**config.mk**
```make
export PLATFORM = asap7
export DESIGN_NAME = mouse_ctrl_sequencer
export DESIGN_NICKNAME = d
export VERILOG_FILES = /design/src/rtl/mouse_pkg.sv /design/src/rtl/mouse_packet_assembler.sv /design/src/rtl/mouse_ctrl_sequencer.sv
export SDC_FILE = /design/constraint.sdc
export NUM_CORES = 1
export LEC_CHECK = 0
export ABC_AREA = 1
export BUFFER_PORTS_ARGS = -buffer_cell BUFx2_ASAP7_75t_R
export CAP_MARGIN = 30
export CORE_MARGIN = 0.5
export CORE_UTILIZATION = 52
export CORNER = WC
export CTS_BUF_LIST = BUFx8_ASAP7_75t_R
export DETAILED_ROUTE_END_ITERATION = 12
export GPL_TIMING_DRIVEN = 0
export PLACE_DENSITY = 0.73
export SYNTH_ARGS = -nofsm -noshare
export SYNTH_HDL_FRONTEND = slang
export SYNTH_SLANG_ARGS = --single-unit
export TNS_END_PERCENT = 50
```
**constraint.sdc**
```tcl
# times in ps, capacitances in fF
create_clock -name clk_i -period 1772 [get_ports clk_i]
set_clock_uncertainty 10 [all_clocks]
set_input_delay 265.8 -clock clk_i [delete_from_list [all_inputs] [get_ports clk_i]]
set_output_delay 265.8 -clock clk_i [all_outputs]
set_load 1 [all_outputs]
```
**src/rtl/mouse_pkg.sv**
```systemverilog
// PS/2 command/response codes and the bring-up sequencer state encoding
// shared by the mouse controller files.
package mouse_pkg;

    localparam logic [7:0] CMD_RESET    = 8'hFF;
    localparam logic [7:0] CMD_SET_RATE = 8'hF3;
    localparam logic [7:0] CMD_ENABLE   = 8'hF4;
    localparam logic [7:0] RSP_ACK      = 8'hFA;
    localparam logic [7:0] RSP_NAK      = 8'hFE;
    localparam logic [7:0] RSP_BAT_OK   = 8'hAA;
    localparam logic [7:0] RSP_BAT_ERR  = 8'hFC;

    typedef enum logic [2:0] {
        SEND     = 3'd0,
        WAIT_TX  = 3'd1,
        WAIT_ACK = 3'd2,
        WAIT_BAT = 3'd3,
        WAIT_ID  = 3'd4,
        STREAM   = 3'd5,
        ERROR    = 3'd6
    } seq_state_e;

    // Bring-up command list: reset, set-rate, rate argument, enable streaming.
    function automatic logic [7:0] cmd_byte(input logic [1:0] idx, input logic [7:0] rate);
        case (idx)
            2'd0:    return CMD_RESET;
            2'd1:    return CMD_SET_RATE;
            2'd2:    return rate;
            default: return CMD_ENABLE;
        endcase
    endfunction

endpackage

```
**src/rtl/mouse_packet_assembler.sv**
```systemverilog
// Frames 3-byte PS/2 movement packets into signed deltas and buttons while
// the sequencer is streaming; a resync pulse drops any partial packet.
module mouse_packet_assembler (
    input  logic              clk_i,
    input  logic              reset_i,
    input  logic              enable,
    input  logic              resync,
    input  logic              rx_done,
    input  logic [7:0]        rx_data,
    output logic              pkt_valid,
    output logic signed [8:0] dx,
    output logic signed [8:0] dy,
    output logic [2:0]        btn
);

    logic [1:0] byte_idx;
    logic [7:0] b0;
    logic [7:0] b1;

    always_ff @(posedge clk_i or posedge reset_i) begin
        if (reset_i) begin
            // NOTE: the held packet bytes are reset too, so a reset mid-packet leaves nothing stale behind.
            byte_idx  <= 2'd0;
            b0        <= 8'h00;
            b1        <= 8'h00;
            pkt_valid <= 1'b0;
            dx        <= 9'sd0;
            dy        <= 9'sd0;
            btn       <= 3'b000;
        end else begin
            pkt_valid <= 1'b0;
            if (!enable || resync) begin
                byte_idx <= 2'd0;
            end else if (rx_done) begin
                case (byte_idx)
                    2'd0: begin
                        // Bit 3 is always set in a header byte; anything else is noise.
                        if (rx_data[3]) begin
                            b0       <= rx_data;
                            byte_idx <= 2'd1;
                        end
                    end
                    2'd1: begin
                        b1       <= rx_data;
                        byte_idx <= 2'd2;
                    end
                    default: begin
                        dx        <= b0[6] ? 9'sd0 : $signed({b0[4], b1});
                        dy        <= b0[7] ? 9'sd0 : $signed({b0[5], rx_data});
                        btn       <= b0[2:0];
                        pkt_valid <= 1'b1;
                        byte_idx  <= 2'd0;
                    end
                endcase
            end
        end
    end

endmodule

```
**src/rtl/mouse_ctrl_sequencer.sv**
```systemverilog
// Owns the PS/2 transceiver for the mouse: reset/self-test/ID/rate/enable
// bring-up with ACK checking, timeouts and bounded retries, then packet streaming.
module mouse_ctrl_sequencer
    import mouse_pkg::*;
#(
    parameter int unsigned TIMEOUT_CYCLES = 60_000_000,
    parameter int unsigned MAX_RETRIES    = 3,
    parameter logic [7:0]  SAMPLE_RATE    = 8'd100
) (
    input  logic              clk_i,
    input  logic              reset_i,
    input  logic              start_i,
    output logic              tx_en_o,
    output logic [7:0]        tx_data_o,
    input  logic              tx_done_i,
    input  logic [7:0]        rx_data_i,
    input  logic              rx_done_i,
    output logic              stream_o,
    output logic              error_o,
    output logic              pkt_valid_o,
    output logic signed [8:0] dx_o,
    output logic signed [8:0] dy_o,
    output logic [2:0]        btn_o,
    output logic [2:0]        state_o
);

    localparam int TIMER_W = (TIMEOUT_CYCLES > 1) ? $clog2(TIMEOUT_CYCLES) : 1;
    localparam int RETRY_W = (MAX_RETRIES > 0) ? $clog2(MAX_RETRIES + 1) : 1;
    localparam logic [TIMER_W-1:0] TIMER_LAST = TIMER_W'(TIMEOUT_CYCLES - 1);
    localparam logic [RETRY_W-1:0] RETRY_MAX  = RETRY_W'(MAX_RETRIES);

    seq_state_e         state, state_next;
    logic [1:0]         cmd_idx, cmd_idx_next;
    logic [RETRY_W-1:0] retry_cnt, retry_next;
    logic [TIMER_W-1:0] timer, timer_next;
    logic               timer_expired;
    logic               waiting;
    logic               fail;
    logic               fail_full;
    logic               resync;

    assign timer_expired = (timer == TIMER_LAST);
    assign waiting       = state inside {WAIT_TX, WAIT_ACK, WAIT_BAT, WAIT_ID, STREAM};

    always_comb begin
        // NOTE: every output of this block gets a default first, so no path can infer a latch.
        state_next   = state;
        cmd_idx_next = cmd_idx;
        retry_next   = retry_cnt;
        fail         = 1'b0;
        fail_full    = 1'b1;

        unique case (state)
            SEND: state_next = WAIT_TX;
            WAIT_TX: begin
                if (tx_done_i)          state_next = WAIT_ACK;
                else if (timer_expired) fail = 1'b1;
            end
            WAIT_ACK: begin
                if (rx_done_i) begin
                    if (rx_data_i == RSP_ACK) begin
                        case (cmd_idx)
                            2'd0: state_next = WAIT_BAT;
                            2'd3: begin
                                state_next = STREAM;
                                retry_next = '0;
                            end
                            default: begin
                                cmd_idx_next = cmd_idx + 2'd1;
                                state_next   = SEND;
                            end
                        endcase
                    end else begin
                        fail      = 1'b1;
                        fail_full = (rx_data_i != RSP_NAK);
                    end
                end else if (timer_expired) begin
                    fail = 1'b1;
                end
            end
            WAIT_BAT: begin
                if (rx_done_i) begin
                    if (rx_data_i == RSP_BAT_OK) state_next = WAIT_ID;
                    else                         fail = 1'b1;
                end else if (timer_expired) begin
                    fail = 1'b1;
                end
            end
            WAIT_ID: begin
                if (rx_done_i) begin
                    cmd_idx_next = 2'd1;
                    state_next   = SEND;
                end else if (timer_expired) begin
                    fail = 1'b1;
                end
            end
            STREAM, ERROR: begin
                if (start_i) begin
                    state_next   = SEND;
                    cmd_idx_next = 2'd0;
                    retry_next   = '0;
                end
            end
            default: state_next = SEND;
        endcase

        // A NAK resends the same byte; every other failure restarts from reset.
        if (fail) begin
            if (retry_cnt == RETRY_MAX) begin
                state_next = ERROR;
            end else begin
                retry_next = retry_cnt + RETRY_W'(1);
                state_next = SEND;
                if (fail_full) cmd_idx_next = 2'd0;
            end
        end

        if (state_next != state || rx_done_i || timer_expired || !waiting) timer_next = '0;
        else                                                               timer_next = timer + TIMER_W'(1);
    end

    always_ff @(posedge clk_i or posedge reset_i) begin
        if (reset_i) begin
            state     <= SEND;
            cmd_idx   <= 2'd0;
            retry_cnt <= '0;
            timer     <= '0;
        end else begin
            // NOTE: non-blocking assignments so every register samples the pre-edge values.
            state     <= state_next;
            cmd_idx   <= cmd_idx_next;
            retry_cnt <= retry_next;
            timer     <= timer_next;
        end
    end

    // SEND is the reset state, so the strobe is masked while reset is held.
    assign tx_en_o   = (state == SEND) && !reset_i;
    assign tx_data_o = cmd_byte(cmd_idx, SAMPLE_RATE);
    assign stream_o  = (state == STREAM);
    assign error_o   = (state == ERROR);
    assign state_o   = state;
    assign resync    = stream_o && timer_expired && !rx_done_i;

    mouse_packet_assembler u_assembler (
        .clk_i     (clk_i),
        .reset_i   (reset_i),
        .enable    (stream_o),
        .resync    (resync),
        .rx_done   (rx_done_i),
        .rx_data   (rx_data_i),
        .pkt_valid (pkt_valid_o),
        .dx        (dx_o),
        .dy        (dy_o),
        .btn       (btn_o)
    );

endmodule

```
**asap7_excerpts/config.mk**
```make
# From asap7/config.mk (excerpt)
# The design's config.mk overrides what is set with ?=.
export DONT_USE_CELLS          = *x1p*_ASAP7* *xp*_ASAP7*
export DONT_USE_CELLS          += SDF* ICG*
export IO_PLACER_H             ?= M4
export IO_PLACER_V             ?= M5
export PLACE_DENSITY ?= 0.60
export MIN_ROUTING_LAYER       ?= M2
export MIN_CLK_ROUTING_LAYER   ?= M4
export MAX_ROUTING_LAYER       ?= M7
```
**asap7_excerpts/tech.lef**
```lef
# From asap7/lef/asap7_tech_1x_201209.lef (excerpt)
LAYER M1
  TYPE ROUTING ;
  DIRECTION VERTICAL ;
  PITCH 0.036 ;
  WIDTH 0.018 ;
END M1
LAYER M2
  TYPE ROUTING ;
  DIRECTION HORIZONTAL ;
  WIDTH 0.018 ;
  PITCH 0.045 0.036 ;
END M2
LAYER M3
  TYPE ROUTING ;
  DIRECTION VERTICAL ;
  PITCH 0.036 ;
  WIDTH 0.018 ;
END M3
LAYER M4
  TYPE ROUTING ;
  DIRECTION HORIZONTAL ;
  PITCH 0.048 ;
  WIDTH 0.024 ;
END M4
LAYER M5
  TYPE ROUTING ;
  DIRECTION VERTICAL ;
  PITCH 0.048 ;
  WIDTH 0.024 ;
END M5
LAYER M6
  TYPE ROUTING ;
  DIRECTION HORIZONTAL ;
  PITCH 0.064 ;
  WIDTH 0.032 ;
END M6
LAYER M7
  TYPE ROUTING ;
  DIRECTION VERTICAL ;
  PITCH 0.064 ;
  WIDTH 0.032 ;
  TYPE ROUTING ;
  DIRECTION VERTICAL ;
END M7
# From asap7/lef/asap7sc7p5t_28_R_1x_220121a.lef (excerpt)
SITE asap7sc7p5t
  CLASS CORE ;
  SIZE 0.054 BY 0.270 ;
END asap7sc7p5t
```
**asap7_excerpts/setRC.tcl**
```tcl
# From asap7/setRC.tcl (excerpt)
# kohm/um and fF/um, for estimates until the routed wires are extracted.
set_layer_rc -layer M2 -resistance 4.62311E-02 -capacitance 1.84542E-01
set_layer_rc -layer M3 -resistance 3.63251E-02 -capacitance 1.53955E-01
set_layer_rc -layer M4 -resistance 2.03083E-02 -capacitance 1.89434E-01
set_layer_rc -layer M5 -resistance 1.93005E-02 -capacitance 1.71593E-01
set_layer_rc -layer M6 -resistance 1.18619E-02 -capacitance 1.76146E-01
set_layer_rc -layer M7 -resistance 1.25311E-02 -capacitance 1.47030E-01
set_wire_rc -signal -resistance 3.23151E-02 -capacitance 1.73323E-01
set_wire_rc -clock -resistance 5.13971E-02 -capacitance 1.44549E-01
```
**asap7_excerpts/cells.lib**
```liberty
/* Parts of the Liberty data used for synthesis and timing (excerpt, values as in the source).
   Cells: for some kinds of gate, the type with the most total area after synthesis of run 1. Some
   cells of the worst setup path after synthesis of run 1 are included. Some of that path's arcs
   have their delay table, in full. The other tables are samples, cut to their first index points.
   All files have the units and conditions of the first. Everything else is left out. */
/* asap7/lib/NLDM/asap7sc7p5t_AO_RVT_SS_nldm_211120.lib.gz */
library (asap7sc7p5t_AO_RVT_SS_nldm_211120) {
  delay_model : table_lookup;
  capacitive_load_unit (1,ff);
  leakage_power_unit : "1pW";
  time_unit : "1ps";
  voltage_unit : "1V";
  nom_temperature : 100;
  nom_voltage : 0.63;
  operating_conditions (PVT_0P63V_100C) {
    process : 1;
    temperature : 100;
    voltage : 0.63;
  }
  cell (AO21x1_ASAP7_75t_R) {
    area : 0.08748;
    leakage_power () {
      value : 1595.57;
    }
    pin (Y) {
      direction : output;
      function : "(A1 * A2) + (B)";
      max_capacitance : 46.08;
    }
    pin (A1) {
      direction : input;
      capacitance : 0.514506;
    }
    pin (A2) {
      direction : input;
      capacitance : 0.528252;
    }
    pin (B) {
      direction : input;
      capacitance : 0.529141;
    }
  }
}
/* asap7/lib/NLDM/asap7sc7p5t_INVBUF_RVT_SS_nldm_220122.lib.gz */
library (asap7sc7p5t_INVBUF_RVT_SS_nldm_211120) {
  lu_table_template (delay_template_7x7_x1) {
    variable_1 : input_net_transition;
    variable_2 : total_output_net_capacitance;
  }
  cell (INVx1_ASAP7_75t_R) {
    area : 0.04374;
    pin (Y) {
      direction : output;
      function : "!A";
      max_capacitance : 46.08;
      timing () {
        related_pin : "A";
        timing_sense : negative_unate;
        timing_type : combinational;
        cell_rise (delay_template_7x7_x1) {
          index_1 ("5, 10, 20, 40, 80, 160, 320");
          index_2 ("0.72, 1.44, 2.88, 5.76, 11.52, 23.04, 46.08");
          values ( \
            "9.93603, 14.6233, 23.8787, 42.3144, 79.1168, 152.711, 299.817", \
            "11.7055, 16.4251, 25.6911, 44.1006, 80.8881, 154.471, 301.598", \
            "15.21, 20.0288, 29.3156, 47.7034, 84.4857, 158.116, 305.027", \
            "20.1677, 26.8262, 36.9058, 55.3468, 92.0173, 165.379, 312.396", \
            "26.7299, 36.0015, 49.924, 70.5385, 107.323, 180.453, 327.172", \
            "35.0102, 47.861, 67.3146, 96.2208, 137.845, 211.234, 357.597", \
            "45.5214, 63.2034, 89.6068, 130.32, 188.379, 272.288, 419.513" \
          );
        }
      }
    }
    pin (A) {
      direction : input;
      capacitance : 0.578766;
    }
  }
}
/* asap7/lib/NLDM/asap7sc7p5t_SEQ_RVT_SS_nldm_220123.lib */
library (asap7sc7p5t_SEQ_RVT_SS_nldm_220123) {
  power_lut_template (passive_power_template_7x1) {
    variable_1 : input_transition_time;
  }
  cell (DFFASRHQNx1_ASAP7_75t_R) {
    area : 0.37908;
    leakage_power () {
      value : 4004.39;
    }
    pin (QN) {
      direction : output;
      function : "IQN";
      max_capacitance : 46.08;
    }
    pin (CLK) {
      direction : input;
      capacitance : 0.433982;
      internal_power () {
        when : "(!D * !RESETN * !SETN * !QN)";
        rise_power (passive_power_template_7x1) {
          index_1 ("5, 10, 20");
          values ( \
            "0.212268, 0.210696, 0.208206" \
          );
        }
      }
    }
    pin (D) {
      direction : input;
      capacitance : 0.527811;
    }
    pin (RESETN) {
      direction : input;
      capacitance : 0.704025;
    }
    pin (SETN) {
      direction : input;
      capacitance : 1.02641;
    }
    ff (IQN,IQNN) {
      clear : "!SETN";
      clocked_on : "CLK";
      next_state : "!D";
      preset : "!RESETN";
    }
  }
}
/* asap7/lib/NLDM/asap7sc7p5t_SIMPLE_RVT_SS_nldm_211120.lib.gz */
library (asap7sc7p5t_SIMPLE_RVT_SS_nldm_211120) {
  lu_table_template (delay_template_7x7_x1) {
    variable_1 : input_net_transition;
    variable_2 : total_output_net_capacitance;
  }
  power_lut_template (power_template_7x7_x1) {
    variable_1 : input_transition_time;
    variable_2 : total_output_net_capacitance;
  }
  cell (AND2x2_ASAP7_75t_R) {
    area : 0.08748;
    pin (Y) {
      direction : output;
      function : "(A * B)";
      max_capacitance : 92.16;
      timing () {
        related_pin : "A";
        timing_sense : positive_unate;
        timing_type : combinational;
        cell_rise (delay_template_7x7_x1) {
          index_1 ("5, 10, 20, 40, 80, 160, 320");
          index_2 ("1.44, 2.88, 5.76, 11.52, 23.04, 46.08, 92.16");
          values ( \
            "28.3316, 34.0124, 44.018, 62.8871, 99.9702, 173.82, 321.398", \
            "29.7593, 35.4373, 45.4499, 64.3206, 101.411, 175.287, 322.839", \
            "32.3821, 38.0424, 48.0519, 66.9258, 104.02, 177.899, 325.455", \
            "37.2507, 42.8406, 52.8431, 71.8235, 108.918, 182.801, 330.359", \
            "44.7784, 50.621, 60.8046, 79.8156, 116.901, 190.783, 338.347", \
            "55.4536, 61.563, 71.9783, 91.0546, 128.687, 202.33, 349.725", \
            "69.5772, 76.2501, 87.1494, 106.332, 143.554, 217.55, 365.145" \
          );
        }
      }
    }
    pin (A) {
      direction : input;
      capacitance : 0.447496;
    }
    pin (B) {
      direction : input;
      capacitance : 0.490388;
    }
  }
  cell (NOR3x2_ASAP7_75t_R) {
    area : 0.2916;
    leakage_power () {
      value : 3420.83;
    }
    pin (Y) {
      direction : output;
      function : "(!A * !B * !C)";
      max_capacitance : 92.16;
      internal_power () {
        related_pin : "C";
        rise_power (power_template_7x7_x1) {
          index_1 ("5, 10, 20");
          index_2 ("1.44, 2.88, 5.76");
          values ( \
            "0.905922, 0.90714, 0.907978", \
            "0.904758, 0.906566, 0.908104", \
            "0.900643, 0.903347, 0.905391" \
          );
        }
      }
    }
    pin (A) {
      direction : input;
      capacitance : 2.50344;
    }
    pin (B) {
      direction : input;
      capacitance : 2.43679;
    }
    pin (C) {
      direction : input;
      capacitance : 2.24021;
    }
  }
}
```
# --- The excerpt's cells in the synthesized netlist of run 1 ---
synth_cell_usage:
  columns: ["cell_type", "count", "area_um2"]
  rows:
  - ["DFFASRHQNx1", 72, 27.294]
  - ["NOR3x2", 21, 6.124]
  - ["AO21x1", 37, 3.237]
  - ["INVx1", 65, 2.843]
  - ["AND2x2", 15, 1.312]
  - ["types not in the excerpt (30)", 213, 23.066]
  - ["total", 423, 63.875]

# --- Cell delays on the worst setup path before layout of run 1 ---
# Ideal clock, no wire load.
synth_path_start:
  path_type: "input to output"
  input_arrival_ps: 265.8
synth_arcs:
  columns: ["cell_type", "arc", "edges", "input_slew_ps", "fanout", "output_load_fF", "arc_delay_ps"]
  rows:
  - ["INVx1", "A to Y", "fall to rise", 0.0, 73, 51.14, 330.3]
  - ["AND2x2", "A to Y", "rise to rise", 724.6, 1, 1.00, 102.8]
synth_path_end:
  t_arrival_ps: 698.9
  required_ps: 1496.2
  setup_slack_ps: 797.3

==> results of run 1 <==
## worst max-delay path, stage by stage
cell and delay [ps]:
BUFx2 27, INVx3 44, BUFx16f 57, BUFx16f 43
AND2x2 34, BUFx2 27
## final cells by class
class / instances / area (um2)
fill: 605 / 43.2
tie: 74 / 3.24
timing repair buffer: 48 / 3.99
multi-input combinational: 262 / 31.2
inverter: 70 / 3.22
buffer: 18 / 2.11
clock inverter: 7 / 0.773
tap: 80 / 2.33
clock buffer: 9 / 1.57
sequential: 72 / 27.3
## flip-flops by register name (all words and copies together) (netlist names), 3 cells and up
name	cells
u_assembler.btn	3
state_o	3
timer	26
u_assembler.b1	8
u_assembler.dx	9
u_assembler.b0	7
u_assembler.dy	9
## layout by cell type (no fill, tap or decap), drive strengths merged, types with 2 or more instances in the layout
cell / count
OAI21: 13
AND4: 3
AOI21: 11
INV: 76
OR4: 4
NOR3: 28
AND2: 17
AND3: 32
TIEHI: 74
NAND3: 4
AO21: 37
OA211: 2
XNOR2: 8
OR3: 7
AOI22: 3
NOR2: 40
NAND2: 36
DFFASRHQN: 72
XOR2: 12
BUF: 75
OA21: 3
## metal layers
layer / global-route usage / part of all wire
M7: 0 / 0
M6: 0 / 0
M5: 0.0321 / 0.027
M4: 0.0195 / 0.072
M3: 0.170 / 0.49
M2: 0.218 / 0.41
## kinds of logic after synthesis
family,Yosys count
compound gates,69
xor+xnor,20
buf+inv,88
flops,72
other cells,1
simple gates,173
## path summary, 6_finish.rpt
kind                                     end  slack, ps  cells after the start
max in group asynchronous           timer[5]       1417                      4
setup / recovery                     tx_en_o        988                      6
hold reg to reg            u_assembler.b0[5]         74                      1
hold / removal             u_assembler.b0[5]         74                      1
min in group asynchronous  u_assembler.dx[4]        198                      2
setup reg to reg                   timer[15]       1239                     10
## power groups by stage
stage / Sequential, uW / Combinational (uW) / Clock (uW)
floorplan: 32.8 / 44.9 / 0
global placement: 33.0 / 50.6 / 0
detailed placement: 33.1 / 51.2 / 0
CTS: 32.5 / 51.4 / 30.0
global route: 32.6 / 53.8 / 31.4
finish: 32.4 / 51.1 / 29.7
## through the flow
stage          setup WS, ps  std cells  cell area [um2]
2_1_floorplan           797        496             67.1
3_3_place_gp            629        622             72.8
3_5_place_dp            991        624             73.4
4_1_cts                 988        640             75.8
5_1_grt                 973        640             75.8
6_report                988        640             75.8
==> metrics, run 1 <==
most frequent cells after synthesis DFFASRHQNx1 (72), INVx1 (65), AO21x1 (37); crit path launch type input port; Starting Density 0.537; Fin. Hold Viols 0; Critical Path RT 1496 ps; Die Ht 12.1 um; Clk pwr share 0.263; Root Driver BUFx8; RePlAce Congestion 0.538; Arr. time, crit path 508 ps; Routed Antenna Nets 0; Final period util 0.442; Final Core Density 0.637; PostCTS Resize Cnt 0; Comb pwr share 0.451; number of synthesis warnings 1; Yosys cell types 35; ratio of cells with drive above 1 in the final layout 0.288; Min-Delay Path Class register to register; Via Count 3948; DRT Wirelength 990 um; Setup crit end kind output port; CTS max path bufs 2; Clock Sinks 72; Synth async-reset ratio 1.00; cts bufs inserted 9; Slew @ Worst Pin 107 ps; Diodes inserted 0; Net Sw Frac 0.447; number of I/O pins 49; Worst Setup SP reset_i; Worst VDD drop 0.739 mV; TNS Setup 0 ps; min-delay src u_assembler.b0[5]; top post-synthesis cells by area DFFASRHQNx1 (43%), NOR3x2 (9.6%), AO21x1 (5.1%); Tmin final 784 ps; RSZ-0062 raised after global routing false; total track usage 0.0886; setup violators final 0; Post-CTS Hold Buffers 0; count leader, synth DFFASRHQNx1; Cell Pwr Density 1490 nW/um2; hold_ws 73.6 ps; DIE AREA 146 um2; Cell Rows 40; largest family of logic cells by synthesized area simple AND/OR/NAND/NOR gates; post-synthesis compound-gate area fraction 0.110; DRT Pass-1 Iters 4; max_cap viols 0; xor and xnor area share after synthesis 0.0502; Avg Inst Size Synth 0.151 um2; H-Tree Level Count 3; HPWL after DPL 768 um; postcts setup bufs 0; vias in the first global route 3772; Vias/cell 6.17; M2 Wirelength 404 um; Detail Route M4 WL 71 um; Adder-Cell Fraction of Synth Area 0; outcome completed; 1st-iter DRT viols 62; latest clock arrival within the worst-skew pair 76 ps; maximum fanout along the worst path 30; Seq/Total Area, Yosys 0.427; Layout area overhead 18.6%; post-synthesis cell count 423; Port Buffer Count 46; Sw Pwr 50.7 uW; Net count, final 568; leak pwr 0.784 uW; drt drc 0; M3 WL 486 um; core area 119 um2; worst r2r src timer[16]; first-pass GRT wire length 1710 um; chip width 12.1 um; flops & latches, synth 72; gr ovfl total 0; max-slew violations 0; Slew HR 0.665; cell internal pwr 61.8 uW; Final Total Pwr 113 uW; Clk pin slew, worst setup/hold paths 25 ps; Post-Syn Area 63.9 um2; simple-gate share of the synthesized area 0.329; Top FF cell, synth DFFASRHQNx1; largest area contributor in the netlist DFFASRHQNx1; Reg power frac 0.286; Yosys top cell area share 0.427; largest net degree at the start of global routing 31; CTS tree built; DR WL/cell 1.55 um; critical path class input port to output port; achievable frequency 1280 MHz
Power figures use the tool's default switching activity.
==> run 2: changes to the inputs <==
ABC_AREA = 0   (was 1)
PLACE_DENSITY = 0.74   (was 0.73)
clock period = 800 ps   (was 1772 ps; I/O delays follow)
==> metrics, run 2 <==
Seq/Total Area, Yosys 0.499; Net count, final 517; Clk pin slew, worst setup/hold paths 22 ps; Reg power frac 0.344; largest net degree at the start of global routing 30; cts bufs inserted 9; total track usage 0.101; Vias/cell 6.53; DR WL/cell 1.68 um; Slew @ Worst Pin 125 ps; Diodes inserted 0; Min-Delay Path Class input port to asynchronous set/reset pin; Worst VDD drop 1.39 mV; DRT Pass-1 Iters 3; Setup crit end kind register; Port Buffer Count 45; Routed Antenna Nets 0; first-pass GRT wire length 1630 um; post-synthesis compound-gate area fraction 0.160; Regs by FF count timer: 26 flops, u_assembler.dx: 9 flops, u_assembler.dy: 9 flops; Root Driver BUFx8; Worst Setup SP timer[0]; Slew HR 0.609; Avg Inst Size Synth 0.147 um2; Place WS 196 ps; Net Sw Frac 0.334; PostCTS Resize Cnt 0; worst r2r src timer[0]; setup violators final 0; H-Tree Level Count 3; core area 102 um2; count leader, synth DFFASRHQNx1; gr ovfl total 0; Tmin final 606 ps; post-synthesis cell count 373; RSZ-0062 raised after global routing false; Final Total Pwr 233 uW; number of synthesis warnings 1; Clk pwr share 0.310; chip width 11.3 um; number of I/O pins 49; Cell Rows 37; largest area contributor in the netlist DFFASRHQNx1; leak pwr 0.691 uW; crit path launch type register; Post-Syn Area 54.7 um2; largest family of logic cells by synthesized area simple AND/OR/NAND/NOR gates; Largest register FFs 26; Yosys cell types 36; critical path class register to register; 1st-iter DRT viols 76; DIE AREA 127 um2; Cell Pwr Density 3510 nW/um2; Final period util 0.758; postcts setup bufs 0; Top FF cell, synth DFFASRHQNx1; cell internal pwr 154 uW; top post-synthesis cells by area DFFASRHQNx1 (50%), NAND2x1 (5.3%), OR3x1 (5.0%); most frequent cells after synthesis DFFASRHQNx1 (72), INVx1 (42), NAND2x1 (33); Critical Path RT 836 ps; xor and xnor area share after synthesis 0.0235; Comb pwr share 0.346; max_cap viols 0; vias in the first global route 3556; Yosys top cell area share 0.499; Starting Density 0.536; commonest non-fill, non-tap cells in the layout TIEHIx1 (74), DFFASRHQNx1 (72), BUFx2 (66); maximum fanout along the worst path 8; Die Ht 11.3 um; filler cell count in the final layout 536; final worst slack 194 ps; Via Count 3802; Layout area overhead 21.3%; Sw Pwr 77.7 uW; outcome completed; latest clock arrival within the worst-skew pair 76 ps; ratio of cells with drive above 1 in the final layout 0.305; Post-CTS Hold Buffers 0; most common cell after layout, fill and taps aside TIEHIx1; HPWL after DPL 713 um; max-slew violations 0; Most flops, register timer; drt drc 0; Adder-Cell Fraction of Synth Area 0; DRT Wirelength 978 um; Fin. Hold Viols 0; CTS max path bufs 2; Synth async-reset ratio 1.00; Clock Sinks 72; achievable frequency 1650 MHz; flops & latches, synth 72; simple-gate share of the synthesized area 0.251; RePlAce Congestion 0.539; CTS tree built; Arr. time, crit path 642 ps
[run 2: area by class of cell]
type                       count  area, um2  share of cell area
tap                           74       2.16              0.0325
buffer                        23       1.76              0.0266
clock inverter                 2      0.146             0.00220
tie                           74       3.24              0.0488
clock buffer                  13       2.27              0.0343
sequential                    72       27.3               0.412
multi-input combinational    235       23.7               0.358
timing repair buffer          47       3.83              0.0578
inverter                      42       1.87              0.0281
[run 2: path summary, 6_finish.rpt]
check,endpoint,slack [ps],cells after the start
setup / recovery,timer[24],194,7
hold / removal,u_assembler.dy[4],64,2
setup reg to reg,timer[24],194,7
hold reg to reg,u_assembler.dx[5],71,1
max in group asynchronous,timer[20],603,3
min in group clk_i,u_assembler.dx[5],71,1
[run 2: critical path, cell delays in order, from the launching register on]
cell,delay [ps]
DFFASRHQNx1,117
OR4x2,93
OR3x1,55
BUFx6f,34
OR4x2,81
OR5x1,97
XOR2x2,62
AND2x4,26
[run 2: cells by family after synthesis]
group	after synthesis
DFF	72
AOI/OAI and AO/OA	79
other	1
and+or+nand+nor	148
buffers and inverters	65
xor gates and xnor gates	8
[run 2: through the flow]
| stage | hold WS, ps | cell area [um2] | std cells | utilization | setup TNS [ps] |
|---|---|---|---|---|---|
| 2_1_floorplan | 69.0 | 57.9 | 446 | - | 0 |
| 3_5_place_dp | 72.4 | 63.9 | 567 | 0.627 | 0 |
| 5_1_grt | 66.4 | 66.3 | 582 | 0.650 | 0 |
| 6_report | 63.9 | 66.3 | 582 | 0.650 | 0 |
| 3_3_place_gp | 72.0 | 63.3 | 565 | 0.621 | -41.9 |
| 4_1_cts | 65.6 | 66.3 | 582 | 0.650 | 0 |
[run 2: power groups by stage]
stage	Clock, uW	Sequential (uW)	Combinational, uW
after floorplan	0	80.7	66.0
after global placement	0	81.5	78.8
after detailed placement	0	81.5	80.1
after CTS	72.9	80.1	80.5
after global routing	75.8	80.7	84.8
final	72.0	80.0	80.5
[run 2: layer usage]
layer  track usage  vias to the layer above  wire, um
M7               0                        -         0
M6               0                        0         0
M5          0.0328                        0        26
M4          0.0294                       31        73
M3           0.197                      186       492
M2           0.241                     2133       385
M1               -                     1452         -
==> run 3: changes to the inputs <==
PLACE_DENSITY = 0.77   (was 0.74)
clock period = 500 ps   (was 800 ps; I/O delays follow)
==> metrics, run 3 (synthesized netlist as in run 2, its figures left out) <==
Port Buffer Count 45; Arr. time, crit path 557 ps; Setup crit end kind register; cell internal pwr 249 uW; Place WS -93.4 ps; Vias/cell 6.39; H-Tree Level Count 3; Starting Density 0.536; ratio of cells with drive above 1 in the final layout 0.345; Worst VDD drop 2.47 mV; Min-Delay Path Class input port to asynchronous set/reset pin; Final Total Pwr 376 uW; first-pass GRT wire length 1620 um; Fin. Hold Viols 0; Routed Antenna Nets 0; Most flops, register timer; setup violators final 3; HPWL after DPL 705 um; chip width 11.3 um; commonest non-fill, non-tap cells in the layout BUFx2 (81), TIEHIx1 (74), DFFASRHQNx1 (72); vias in the first global route 3568; Layout area overhead 25.8%; hold_ws 10.7 ps; crit path launch type register; DRT Pass-1 Iters 3; Net Sw Frac 0.336; Worst Reg-to-Reg Cells 7; Tmin final 522 ps; DIE AREA 127 um2; latest clock arrival within the worst-skew pair 76 ps; CTS max path bufs 2; FF-to-FF setup slack -22 ps; DRT Wirelength 1000 um; Clock Sinks 72; largest net degree at the start of global routing 30; maximum fanout along the worst path 4; number of I/O pins 49; max_cap viols 0; RePlAce Congestion 0.519; Clk pin slew, worst setup/hold paths 22 ps; Diodes inserted 0; DR WL/cell 1.65 um; Reg power frac 0.337; placed instance area 64.0 um2; most common cell after layout, fill and taps aside BUFx2; max-slew violations 0; core area 102 um2; drt drc 0; Largest register FFs 26; worst r2r src timer[13]; Clk pwr share 0.296; Cell Rows 37; CTS tree built; Root Driver BUFx8; Post-CTS Hold Buffers 0; 1st-iter DRT viols 133; Die Ht 11.3 um; Slew @ Worst Pin 108 ps; TNS Setup -64.1 ps; Worst Setup SP timer[13]; outcome finished with violations; achievable frequency 1910 MHz; Via Count 3888; FF-to-FF End timer[22]; Design Area, Final 68.8 um2; Regs by FF count timer: 26 flops, u_assembler.dx: 9 flops, u_assembler.dy: 9 flops; final worst slack -22.3 ps; Final period util 1.04; Net count, final 543; Sw Pwr 127 uW; critical path class register to register; cts bufs inserted 9; Comb pwr share 0.367; leak pwr 0.752 uW; gr ovfl total 0; filler cell count in the final layout 526; RSZ-0062 raised after global routing true; Slew HR 0.664; failing checks setup timing; total track usage 0.0996; Cell Pwr Density 5470 nW/um2; Critical Path RT 535 ps
## run 3: cell count changes in the layout (fill, tap and decap cells not counted), sizes merged
cell / previous run / this run
BUF: 83 / 108
INV: 44 / 45
## run 3: timing repair
action,CTS,global route
gates resized for setup,16,11
cloned,0,0
setup buffers,15,13
endpoints found under the setup margin,42,30
pin swaps,9,17
## run 3: layout make-up
type	count	area (um2)	share of cell area
flip-flops and latches	72	27.3	0.397
multi-input cells	235	23.9	0.347
repair buffers	75	6.21	0.0903
tie cells	74	3.24	0.0470
well taps	74	2.16	0.0314
clock buffers	12	2.10	0.0305
inverters	42	1.91	0.0278
plain buffers	21	1.82	0.0265
clock inverters	3	0.204	0.00297
## run 3: worst max-delay path, stage by stage, from the launching register on
cell	delay, ps
DFFASRHQNx1	103
OR3x1	61
OR4x1	70
OR4x2	77
BUFx6f	32
OR3x1	56
XOR2x2	54
AND2x2	29
## run 3: how the worst max path moves through the flow
stage | slack (ps) | to
floorplan | -70 | timer[24]
global placement | -86 | timer[24]
detailed placement | -93 | timer[24]
CTS | -45 | timer[24]
global route | -34 | timer[22]
finish | -22 | timer[22]
## run 3: power groups by stage
stage / registers [uW] / clock network (uW) / logic, uW
finish: 127 / 112 / 138
global route: 127 / 117 / 145
detailed placement: 130 / 0 / 127
floorplan: 129 / 0 / 105
CTS: 127 / 112 / 135
global placement: 130 / 0 / 125
## run 3: layer usage
metal  global-route usage  up-vias  wire length, um
M1                      -     1504                -
M2                  0.240     2127              380
M3                  0.196      226              500
M4                 0.0252       31               95
M5                 0.0301        0               26
M6                      0        0                0
M7                      0        -                0
## run 3: per-stage QoR
stage	instances	utilization
2_1_floorplan	446	-
3_3_place_gp	565	0.621
3_5_place_dp	567	0.628
4_1_cts	597	0.665
5_1_grt	608	0.675
6_report	608	0.675
